$ cat src/rtl/game_pkg.sv
// Shared types and defaults for the door-game round control.
package game_pkg;

  typedef enum logic [1:0] {IDLE, RUN, PAUSE, OVER} round_state_t;

  localparam int unsigned ROUND_SECS_DEF = 5;
  localparam int unsigned PAUSE_SECS_DEF = 1;
  localparam int unsigned MAX_ROUNDS_DEF = 15;
  localparam int unsigned VGA_CLK_HZ     = 25_000_000;

  function automatic logic [3:0] sat_inc(input logic [3:0] v, input logic [3:0] lim);
    return (v >= lim) ? lim : v + 4'd1;
  endfunction

endpackage

$ cat src/rtl/sec_prescaler.sv
// Divides the pixel clock down to a one-cycle game-second tick while run is high.
module sec_prescaler #(
  parameter int unsigned CLK_HZ = 25_000_000
) (
  input  logic clk,
  input  logic reset,
  input  logic run,
  input  logic clear,
  output logic tick
);

  localparam int unsigned W = (CLK_HZ > 1) ? $clog2(CLK_HZ) : 1;
  localparam logic [W-1:0] TC = W'(CLK_HZ - 1);

  logic [W-1:0] cnt_q;

  assign tick = run && (cnt_q == TC);

  always_ff @(posedge clk or posedge reset) begin
    if (reset) begin
      cnt_q <= '0;
    end else if (clear) begin
      cnt_q <= '0;
    end else if (run) begin
      cnt_q <= tick ? '0 : cnt_q + W'(1);
    end
  end

endmodule

$ cat src/rtl/round_sequencer.sv
// Round FSM: countdown, post-round pause, round counter and game-over decision.
module round_sequencer
  import game_pkg::*;
#(
  parameter int unsigned CLK_HZ     = VGA_CLK_HZ,
  parameter int unsigned ROUND_SECS = ROUND_SECS_DEF,
  parameter int unsigned PAUSE_SECS = PAUSE_SECS_DEF,
  parameter int unsigned MAX_ROUNDS = MAX_ROUNDS_DEF
) (
  input  logic       clk,
  input  logic       reset,
  input  logic       start,
  input  logic [1:0] p1_lives,
  input  logic [1:0] p2_lives,
  output logic       time_up,
  output logic       resume,
  output logic [3:0] seconds_left,
  output logic [3:0] round_num,
  output logic       game_over,
  output logic       sec_tick
);

  localparam logic [3:0] RS4 = 4'(ROUND_SECS);
  localparam logic [3:0] PS4 = 4'(PAUSE_SECS);
  localparam logic [3:0] MR4 = 4'(MAX_ROUNDS);

  round_state_t state_q;
  logic [3:0]   secs_q;
  logic [3:0]   pause_q;
  logic [3:0]   round_q;
  logic         time_up_q;
  logic         resume_q;
  logic         game_over_q;
  logic         tick;
  logic         run;
  logic         enter;

  assign run = (state_q == RUN) || (state_q == PAUSE);

  // Asserted exactly on the cycles whose edge changes state, so the prescaler restarts per state.
  always_comb begin
    enter = 1'b0;
    case (state_q)
      IDLE:    enter = start;
      RUN:     enter = tick && (secs_q == 4'd1);
      PAUSE:   enter = tick && (pause_q == 4'd1);
      default: enter = 1'b0;
    endcase
  end

  sec_prescaler #(.CLK_HZ(CLK_HZ)) u_presc (
    .clk   (clk),
    .reset (reset),
    .run   (run),
    .clear (enter),
    .tick  (tick)
  );

  always_ff @(posedge clk or posedge reset) begin
    if (reset) begin
      state_q     <= IDLE;
      secs_q      <= RS4;
      pause_q     <= '0;
      round_q     <= '0;
      time_up_q   <= 1'b0;
      resume_q    <= 1'b0;
      game_over_q <= 1'b0;
    end else begin
      resume_q <= 1'b0;
      case (state_q)
        IDLE: begin
          if (start) begin
            state_q <= RUN;
            round_q <= 4'd1;
            secs_q  <= RS4;
          end
        end
        RUN: begin
          if (tick) begin
            if (secs_q == 4'd1) begin
              state_q   <= PAUSE;
              secs_q    <= '0;
              time_up_q <= 1'b1;
              pause_q   <= PS4;
            end else begin
              secs_q <= secs_q - 4'd1;
            end
          end
        end
        PAUSE: begin
          if (tick) begin
            if (pause_q == 4'd1) begin
              time_up_q <= 1'b0;
              if (p1_lives == 2'd0 || p2_lives == 2'd0) begin
                state_q     <= OVER;
                game_over_q <= 1'b1;
                secs_q      <= '0;
              end else begin
                state_q  <= RUN;
                resume_q <= 1'b1;
                secs_q   <= RS4;
                round_q  <= sat_inc(round_q, MR4);
              end
            end else begin
              pause_q <= pause_q - 4'd1;
            end
          end
        end
        OVER: begin
          state_q <= OVER;
        end
        default: state_q <= IDLE;
      endcase
    end
  end

  assign time_up      = time_up_q;
  assign resume       = resume_q;
  assign seconds_left = secs_q;
  assign round_num    = round_q;
  assign game_over    = game_over_q;
  assign sec_tick     = tick;

endmodule

$ cat config.mk
export PLATFORM = ihp-sg13g2
export DESIGN_NAME = round_sequencer
export DESIGN_NICKNAME = d
export VERILOG_FILES = /design/src/rtl/game_pkg.sv /design/src/rtl/sec_prescaler.sv /design/src/rtl/round_sequencer.sv
export SDC_FILE = /design/constraint.sdc
export NUM_CORES = 1
export LEC_CHECK = 0
export ABC_AREA = 1
export BUFFER_PORTS_ARGS = -buffer_cell sg13g2_buf_2
export CORE_UTILIZATION = 40
export DETAILED_ROUTE_END_ITERATION = 6
export PLACE_DENSITY = 0.68
export SLEW_MARGIN = 20
export SYNTH_ARGS = -nofsm -noshare
export SYNTH_HDL_FRONTEND = slang
export SYNTH_SLANG_ARGS = --single-unit
$ cat constraint.sdc
create_clock -name clk -period 1.6 [get_ports clk]
set_clock_uncertainty 0.1 [all_clocks]
set_input_delay 0.08 -clock clk [delete_from_list [all_inputs] [get_ports clk]]
set_output_delay 0.08 -clock clk [all_outputs]
set_load 0.02 [all_outputs]
Yosys cells after proc, flatten, opt, wreduce, memory -nomap -nowiden
Cells that the tools add are included.
Storage, ports and cells
  logic and storage cells: 82
  bits of input ports: 7
  flip-flop bits (word level): 42
  ROM bits: 0
  memories: 0
  bits in latches: 0
  RAM bits: 0
  output and inout port bits: 12
Cells by class
  shift-type cells: 0
  eq/ne operators: 13
  order comparisons: 1
  multipliers: 0
  add/sub/neg operators: 4
  mux-type cells: 38
  reductions and logical operators: 18
  bitwise gates (word level): 0
  divide/modulo/power cells: 0
Operator list (count)
  two-way mux 25 bit: 3
  two-way mux 4 bit: 14
  adder 25 x 1 -> 25 bit (second input constant): 1
  equality test 25 bit (second input constant): 1
  AND reduction 5 bit: 5
  one-hot mux 4 bit (2 select lines): 2
  two-way mux 2 bit: 6
  one-hot mux 4 bit (3 select lines): 1
  != test 2 bit (second input constant): 5
  equality test 4 x 1 -> 1 bit (second input constant): 2
  two-way mux 1 bit: 8
  one-hot mux 2 bit (4 select lines): 1
  subtractor 4 x 1 -> 4 bit (second input constant): 2
  zero test 2 bit: 3
  nonzero test 2 bit: 3
  adder 4 x 1 -> 4 bit (second input constant): 1
  equality test 2 bit (second input constant): 2
  greater-or-equal comparator 4 bit (second input constant): 1
  != test 2 x 1 -> 1 bit (second input constant): 2
  AND reduction 4 bit: 1
  logical AND 1 bit: 3
  two-way mux 3 bit: 1
  one-hot mux 1 bit (3 select lines): 1
  nonzero test 3 bit: 1
  other kinds (3): 4

Depth between registers and ports, before layout
Gate-level depths: netlist of the first run.
  depth in word-level cells: 6
  gate-level depth with buffers: 11
  gate-level depth less buffers: 11

Hierarchy
Synthesis of the first run repeated with hierarchy kept, for this count alone.
Second synthesis, totals
  cell total of the unflattened synthesis: 300
  area, all modules: 4234.8 µm²
By module, submodules not included
  sec_prescaler: area an instance 2376.9 µm², sequential area each 1224.7 µm², instances 1, cells each 162
  round_sequencer: area an instance 1857.9 µm², sequential area each 832.8 µm², instances 1, cells each 138

Worst setup path after synthesis of the first run
OpenSTA, ideal clock, no wires.
  kind: register -> register
  start point: reg u_presc.cnt_q[0]
  end point: reg u_presc.cnt_q[24]
  library setup time: 120 ps
  path slack: 177 ps
  cell stages (with the launch flop): 10
  required time: 1380 ps
  data arrival time: 1203 ps
  period minus slack after synthesis: 1423 ps
  cell sequence: dfrbpq_1 > nand3_1 > nor2_2 > nand4_1 > nor3_2 > nand3_1 > nor3_2 > nand2_2 > nand2b_2 > nor2b_2
Between the ends
  longest elaborated chain between the ends: 5
  elaborated cells between the ends (all ways): 10
RTL lines
  start: declaration: line sec_prescaler.sv:15  | logic [W-1:0] cnt_q;
  start signal: assignment: line sec_prescaler.sv:25  | cnt_q <= tick ? '0 : cnt_q + W'(1);
  parallel branches: the longest is 5 deep, another holds adder 25 x 1 -> 25 bit
Several ways; the timed one is not identified. The select of a mux whose other input is x is not followed.
A chain may end at the register's enable or synchronous reset.

Worst setup path in the final report of the first run
Ends and elaborated chain as after synthesis.

==> impl_metrics.ini, run 1 <==
[global_route]
grt_first_pass_wirelength_um = 10970
grt_overflow = 0
grt_pass1_vias = 1960
grt_use_total_pct = 5.326
grt_max_degree = 9
grt_antenna_before_repair = 0

[clocking]
clkSlewWorstSetupHoldPaths_ns = 0.05
worstSkewPairLatency_ns = 0.23
clkSinkCount = 42
htree_levels = 3
ctsLongestPathBuffers = 2
cts_hold_buf = 0
tritoncts = built
clockRootBuffer = buf_4
numCtsBuffers = 9

[finish]
stdcell_count = 336
nets = 339
areaGrowthSynthToFinish_pct = 14.04
drive_gt1_share_pct = 15.18
diodes = 0
postLayoutCoreUtil_pct = 46.79

[yosys]
synth-seq-area-share_pct = 51.36
syn_inst = 276
ys.flop_type = dfrbpq_1
netlist.area_leader.share_pct = 51.36
synthTopCellsByCount = inv_1, dfrbpq_1, nand2_1, nor2_1, o21ai_1
synth.area.top_cells = dfrbpq_1, nand2_1, nor2_1
ys_seq_elements = 42
yosys_warnings = 1
synth.most_common_cell = inv_1
yosys.area.top_type = dfrbpq_1
avgSynthCellArea_um2 = 14.52
synthDistinctLibCells = 27
syn_area_mm2 = 0.004006
synth_nets = 283

[place]
dpl.hpwl_um = 5123
post-place-cells = 313
io_buffers = 18
routabilityCongestion = 0.4975

[floorplan]
die_width_um = 135.1
die-area_mm2 = 0.01825
core.rowCount = 26
num_io_pins = 19
n_tap_cell = 0
coreArea_mm2 = 0.009765
start_util_pct = 41.03
die_y_um = 135.1

[sta]
slew_headroom_pct = 90.79
post-route-min-period_ns = 1.524
hold_viol_final = 0
rsz0062_at_grt = true
setup_viol = 0
max_clock_freq_mhz = 656.3
tightest_slew_ns = 0.2310
final_max_slew_viol_count = 0
drv_fanout = 0
fin_crit_sh_pct = 95.24
fin_setup_tns_ns = 0
holdWs_ns = 0.02081

[setup_path]
path_max_fanout = 4
path_class = flop to flop
cp_data_required_time_ns = 1.61
crit_arrival_ns = 1.53
cp-end-kind = flop
cp-start-kind = flop
r2r_slack_ns = 0.08

[routing]
drt_wl_total_um = 6742
vias = 1948
drt_iter0_drc = 73
drtPass1Iterations = 4
drc_errors = 0
wl_per_cell_um = 20.07
ant_nets = 0
viasPerCell = 5.798

[pwr]
leakage_nw = 338.2
p_per_area_mw_per_mm2 = 403.2
ir_drop_v = 0.004629

[status]
outcome = finished, final reports clean

[run]
drv_cap = 0

[worst_hold_path]
min_path_type = input port to flop
[worst max-delay path: stages, from the launching register on]
cell and delay [ns]:
dfrbpq_2 0.20, nand3_1 0.14, nor2_2 0.10, nand4_1 0.18, nor3_2 0.16, nand3_1 0.15
nor3_2 0.18, nand2_2 0.09, nand2b_2 0.03, nor2b_2 0.09
[worst paths after layout]
| kind | from | to | cells past startpoint |
|---|---|---|---|
| max | u_presc.cnt_q[0] | u_presc.cnt_q[24] | 9 |
| min | p2_lives[1] | resume | 4 |
| max reg2reg | u_presc.cnt_q[0] | u_presc.cnt_q[24] | 9 |
| min reg2reg | game_over | game_over | 1 |
| max in group asynchronous | reset | u_presc.cnt_q[19] | 4 |
| min in group asynchronous | reset | u_presc.cnt_q[7] | 2 |
[where the power goes]
group | internal (W) | switching, W
registers | 0.00136 | 0
clock network | 0.000218 | 0.000239
logic | 0.00000750 | 0.0000162
[layout by cell type, fill, tap and decap left out, types with 3 or more instances in the layout]
| master | count |
|---|---|
| nand2b_1 | 4 |
| nand2_2 | 5 |
| buf_1 | 26 |
| inv_1 | 48 |
| nor2_1 | 38 |
| nor4_1 | 3 |
| xor2_1 | 3 |
| buf_4 | 9 |
| nor2_2 | 5 |
| nand4_1 | 5 |
| nor3_1 | 18 |
| a221oi_1 | 3 |
| nand2_1 | 38 |
| a21oi_1 | 13 |
| o21ai_1 | 25 |
| dfrbpq_1 | 39 |
| dfrbpq_2 | 3 |
| buf_2 | 20 |
| nand3_1 | 11 |
[final cells by class]
cell class              count  area (um^2)
flip-flops and latches     42         2063
multi-input cells         190         1736
fillers                   612         5196
repair buffers             46        370.1
inverters                  43        235.9
clock inverters             6        32.66
clock buffers               9        130.6
[cells by family (layout without fill, tap and decap cells)]
logic type      Yosys count  after routing  share of synthesized area (%)
flops                    42             42                          51.36
buf+inv                  44            104                          6.024
xor+xnor                  5              5                          1.812
compound gates           44             44                          10.69
simple gates            141            141                          30.12
[state kept, by name, summed over array words and instances (netlist names)]
signal and cells:
seconds_left 4, state_q 2, round_num 4, game_over 1, resume 1, u_presc.cnt_q 25, pause_q 4, time_up 1
[timing repair]
action	4_1_cts	5_1_grt
setup buffers	0	8
endpoints found under the setup margin	0	25
resized for setup	0	9
[through the flow]
step           setup WS [ns]  power [W]  cell area, um^2
5_1_grt             -0.04710   0.001906             4569
3_3_place_gp          0.1215   0.001402             4309
4_1_cts              0.05244   0.001860             4473
6_report             0.07622   0.001842             4569
2_1_floorplan         0.1769   0.001390             4006
3_5_place_dp         0.06239   0.001402             4309
[layer usage]
layer / global-route usage (%) / vias to the layer above / wire length [um]
Metal1: - / 1055 / -
Metal2: 12.64 / 843 / 3573
Metal3: 9.006 / 50 / 2942
Metal4: 0.05189 / 0 / 226
Metal5: 0 / - / 0
Note: power is estimated with default switching activity, not from simulation.
==> run 2: changes to the inputs <==
REMOVE_ABC_BUFFERS = 1   (was not set)
==> run 2 against run 1 <==
Against the previous run: hold slack improved by 0.0033 ns; sequential share of layout area rose by 0.10 points; critical path depth fell by 1; count of clock-buffer cells in the layout did not move; clock power barely moved; final area fell by 0.40%; sequential power barely moved; critical path type is now flop to output port.
==> impl_metrics.ini, run 2 (synthesized netlist as in run 1, its figures left out) <==
[status]
outcome = finished, final reports clean

[pwr]
p_sw_share_pct = 13.75
p_per_area_mw_per_mm2 = 404.5
combPwrFrac_pct = 1.3
p_switching_w = 0.0002531
p_clk_share_pct = 24.7
seqPwrFrac_pct = 74.0
leakage_nw = 342.8
power.internal_w = 0.001587
ir_drop_v = 0.003810

[routing]
drtPass1Iterations = 5
wl_per_cell_um = 20.19
viasPerCell = 5.727
drc_errors = 0
ant_nets = 0
vias = 1907
drt_wl_total_um = 6724
drt_iter0_drc = 80

[finish]
largest_reg_flops = 25
areaGrowthSynthToFinish_pct = 13.59
nets = 336
postLayoutCoreUtil_pct = 46.60
final_common_cell = inv_1
drive_gt1_share_pct = 15.62
diodes = 0
regMostFlops = u_presc.cnt_q
stdcell_count = 333
mostFrequentLayoutCells = inv_1, dfrbpq_1, nor2_1

[place]
post-place-ws_ns = 0.08115
io_buffers = 18
post-place-cells = 314
routabilityCongestion = 0.4965
dpl.hpwl_um = 5304

[floorplan]
num_io_pins = 19
die-area_mm2 = 0.01825
coreArea_mm2 = 0.009765
core.rowCount = 26
die_y_um = 135.1
start_util_pct = 41.03
n_tap_cell = 0
die_width_um = 135.1

[clocking]
numCtsBuffers = 9
cts_hold_buf = 0
worstSkewPairLatency_ns = 0.23
ctsLongestPathBuffers = 2
htree_levels = 3
tritoncts = built
clockRootBuffer = buf_4
clkSlewWorstSetupHoldPaths_ns = 0.04
clkSinkCount = 42

[sta]
finalWorstSetupSlack_ns = 0.08976
setup_viol = 0
rsz0062_at_grt = false
slew_headroom_pct = 90.48
tightest_slew_ns = 0.2386
hold_viol_final = 0
post-route-min-period_ns = 1.510
drv_fanout = 0
fin_setup_tns_ns = 0
holdWs_ns = 0.02411
fin_crit_sh_pct = 94.39
final_max_slew_viol_count = 0
max_clock_freq_mhz = 662.1

[global_route]
grt_overflow = 0
grt_pass1_vias = 1960
grt_max_degree = 9
grt_first_pass_wirelength_um = 11280
grt_use_total_pct = 5.540
grt_antenna_before_repair = 0

[worst_hold_path]
min_path_type = input port to flop
hold_depth = 4

[run]
drv_cap = 0

[setup_path]
reg2reg_depth = 9
path_class = flop to output port
cp-start-kind = flop
crit_slowest_cell = dfrbpq_1
path_max_fanout = 5
cp-end-kind = output port
critPathBufInv = 3
cp_cell_sequence = nand3_1, inv_1, nand2_2, nor4_1, nand2_1, buf_1, nor2_1, buf_2
max_stage_delay_ns = 0.22
path_depth = 8
crit_arrival_ns = 1.33
cp_data_required_time_ns = 1.42
crit_family = simple AND/OR/NAND/NOR gates
==> run 2: changes by cell type in the layout (fill, tap and decap cells not counted) <==
cell and delta:
dfrbpq_2 -2, dfrbpq_1 +2, nand2_1 -1, buf_2 +3, inv_1 +1, inv_2 -1, nand2_2 +1, buf_1 -6
==> run 2: path summary, 6_finish.rpt <==
check,from,to,slack (ns)
worst min-delay path,p2_lives[1],resume,0.02
worst max register to register,u_presc.cnt_q[0],u_presc.cnt_q[24],0.11
max in group asynchronous,reset,round_num[1],0.95
min in group asynchronous,reset,u_presc.cnt_q[7],0.09
worst max-delay path,u_presc.cnt_q[0],sec_tick,0.09
worst min register to register,game_over,game_over,0.19
==> run 2: stage by stage <==
stage	power (W)	instance area, um^2
floorplan	0.001390	3999
global placement	0.001402	4318
detailed placement	0.001403	4318
CTS	0.001860	4482
global route	0.001902	4551
finish	0.001841	4551
==> run 2: layer usage <==
metal | vias to the layer above | wire length (um) | track usage [%] | share of wire, %
Metal5 | - | 0 | 0 | 0
Metal4 | 0 | 134 | 0 | 2.0
Metal3 | 34 | 2979 | 8.828 | 44
Metal2 | 824 | 3611 | 13.91 | 54
Metal1 | 1049 | - | - | -
==> run 2: cell type report <==
| class | instances | area [um^2] |
|---|---|---|
| Fill cell | 595 | 5215 |
| Clock inverter | 6 | 32.66 |
| Timing Repair Buffer | 43 | 353.8 |
| Inverter | 43 | 234.1 |
| Clock buffer | 9 | 130.6 |
| Sequential cell | 42 | 2059 |
| Multi-Input combinational cell | 190 | 1740 |
==> run 2: worst register-to-register path, delay by kind of cell, from the launching register on <==
kind | cells | stage delay [ns]
flops | 1 | 0.22
simple gates | 9 | 1.08
==> run 2: repair_timing <==
action | 4_1_cts | 5_1_grt
hold endpoints to repair | 0 | 0
resized for setup | 0 | 9
setup buffers | 0 | 4
setup endpoints to repair | 0 | 16
==> run 2: power by group through the flow <==
stage               Clock, W  Sequential, W  Combinational [W]
detailed placement         0        0.00138          0.0000245
global placement           0        0.00138          0.0000243
finish              0.000455        0.00136          0.0000241
floorplan                  0        0.00138          0.0000117
CTS                 0.000475        0.00136          0.0000249
global route        0.000516        0.00136          0.0000274
==> run 3: changes to the inputs <==
CELL_PAD_IN_SITES_DETAIL_PLACEMENT = 1   (was not set)
CELL_PAD_IN_SITES_GLOBAL_PLACEMENT = 1   (was not set)
CTS_CLUSTER_DIAMETER = 40   (was not set)
GPL_TIMING_DRIVEN = 0   (was not set)
PLACE_DENSITY = 0.81   (was 0.68)
==> run 3 against run 2 <==
Against the previous run: register-to-register slack got worse by 0.08 ns; final cell count grew 4.2%; critical path depth grew 3; critical endpoint is now round_num[0]; total power grew 1.0%; utilization grew 1.9 points; via count increased by 6.4%; count of clock-buffer cells in the layout is the same; clock power up 4%; largest cell class unchanged; sequential share of layout area down 1.7 points; combinational power up 2%.
==> impl_metrics.ini, run 3 (synthesized netlist as in run 1, its figures left out) <==
[floorplan]
core.rowCount = 26
n_tap_cell = 0
die_width_um = 135.1
start_util_pct = 41.03
coreArea_mm2 = 0.009765
die_y_um = 135.1
die-area_mm2 = 0.01825
num_io_pins = 19

[finish]
mostFrequentLayoutCells = inv_1, dfrbpq_1, nand2_1
multiInputGateArea_mm2 = 0.001785
final_common_cell = inv_1
diodes = 0
design_area_mm2 = 0.004734
regArea_mm2 = 0.002063
nets = 350
stdcell_count = 347
drive_gt1_share_pct = 18.44
regMostFlops = u_presc.cnt_q
largest_reg_flops = 25
areaGrowthSynthToFinish_pct = 18.16
num-fill-cells = 700

[sta]
tightest_slew_ns = 0.2540
setup_viol = 0
rsz0062_at_grt = true
max_clock_freq_mhz = 638.6
final_max_slew_viol_count = 0
post-route-min-period_ns = 1.566
fin_crit_sh_pct = 97.87
hold_viol_final = 0
drv_fanout = 0
slew_headroom_pct = 89.87
fin_setup_tns_ns = 0
finalWorstSetupSlack_ns = 0.03403

[setup_path]
crit_arrival_ns = 1.57
cp_data_required_time_ns = 1.60
path_max_fanout = 8
cp-end-kind = flop
cp-start-kind = flop
path_class = flop to flop

[global_route]
grt_pass1_vias = 2165
grt_first_pass_wirelength_um = 13080
grt_antenna_before_repair = 0
grt_max_degree = 9
grt_overflow = 0
grt_use_total_pct = 6.476

[place]
place_area_mm2 = 0.004235
dpl.hpwl_um = 5803
io_buffers = 18
routabilityCongestion = 0.4985
post-place-ws_ns = -0.3218
post-place-cells = 303

[clocking]
numCtsBuffers = 9
cts_hold_buf = 0
worstSkewPairLatency_ns = 0.23
clockRootBuffer = buf_4
ctsLongestPathBuffers = 2
clkSlewWorstSetupHoldPaths_ns = 0.05
clkSinkCount = 42
htree_levels = 3
tritoncts = built

[routing]
drc_errors = 0
drtPass1Iterations = 4
wl_metal2_um = 4567
ant_nets = 0
metal3_length_um = 3338
drt_wl_total_um = 8099
drt_iter0_drc = 137
vias = 2030
wl_metal4_um = 193
wl_per_cell_um = 23.34
viasPerCell = 5.850

[pwr]
ir_drop_v = 0.003967
p_total_w = 0.001859
p_per_area_mw_per_mm2 = 392.7
leakage_nw = 299.6

[run]
drv_cap = 0

[worst_hold_path]
min_path_type = input port to flop

[status]
outcome = finished, final reports clean
run 3: cell count changes in the layout (fill, tap and decap cells not counted), moves of 3 or more:
| cell | previous run | this run |
|---|---|---|
| nor2_1 | 38 | 34 |
| inv_1 | 49 | 46 |
| buf_2 | 23 | 20 |
| nor2_2 | 5 | 9 |
| inv_2 | 0 | 3 |
| buf_1 | 20 | 35 |
run 3: path summary, 6_finish.rpt:
check	slack [ns]	end	cells past startpoint	from
max	0.03	round_num[0]	11	u_presc.cnt_q[1]
min	0.03	resume	4	p1_lives[1]
max reg2reg	0.03	round_num[0]	11	u_presc.cnt_q[1]
min reg2reg	0.19	u_presc.cnt_q[14]	2	u_presc.cnt_q[14]
max in group asynchronous	0.91	u_presc.cnt_q[13]	4	reset
min in group asynchronous	0.17	resume	3	reset
run 3: power breakdown:
part            total, W  internal [W]  switching, W
clock network   0.000474      0.000218      0.000255
logic          0.0000246    0.00000726     0.0000173
registers        0.00136       0.00136             0
run 3: what timing repair did:
| item | 4_1_cts | 5_1_grt |
|---|---|---|
| gates resized for setup | 12 | 14 |
| setup buffers | 13 | 16 |
| setup endpoints to repair | 26 | 35 |
| cloned | 0 | 0 |
| pin swaps | 10 | 11 |
run 3: stage by stage:
| stage | utilization, % | hold WS [ns] |
|---|---|---|
| after global placement | 42.62 | 0.1766 |
| after floorplan | - | 0.1609 |
| after CTS | 46.54 | 0.02311 |
| final | 48.48 | 0.02900 |
| after detailed placement | 43.37 | 0.1767 |
| after global routing | 48.48 | 0.03074 |
run 3: metal layers:
| metal | part of all wire [%] | vias up | global-route usage [%] |
|---|---|---|---|
| Metal4 | 2.4 | 0 | 0 |
| Metal2 | 56 | 917 | 16.79 |
| Metal1 | - | 1081 | - |
| Metal5 | 0 | - | 0 |
| Metal3 | 41 | 32 | 9.917 |
run 3: worst max-delay path, stage by stage, from the launching register on:
cell and delay, ns:
dfrbpq_2 0.20, nand3_1 0.11, buf_1 0.10, inv_1 0.04, nand2_2 0.10, nor4_2 0.14, nand2_2 0.11, nand2_1 0.10
nand2_2 0.08, a21oi_2 0.10, nand2_2 0.13, o21ai_1 0.13
run 3: layout make-up:
class	count	area share [%]
clock buffers	9	2.760
flip-flops and latches	42	43.58
repair buffers	57	10.20
clock inverters	6	0.6899
inverters	43	5.059
multi-input cells	190	37.72
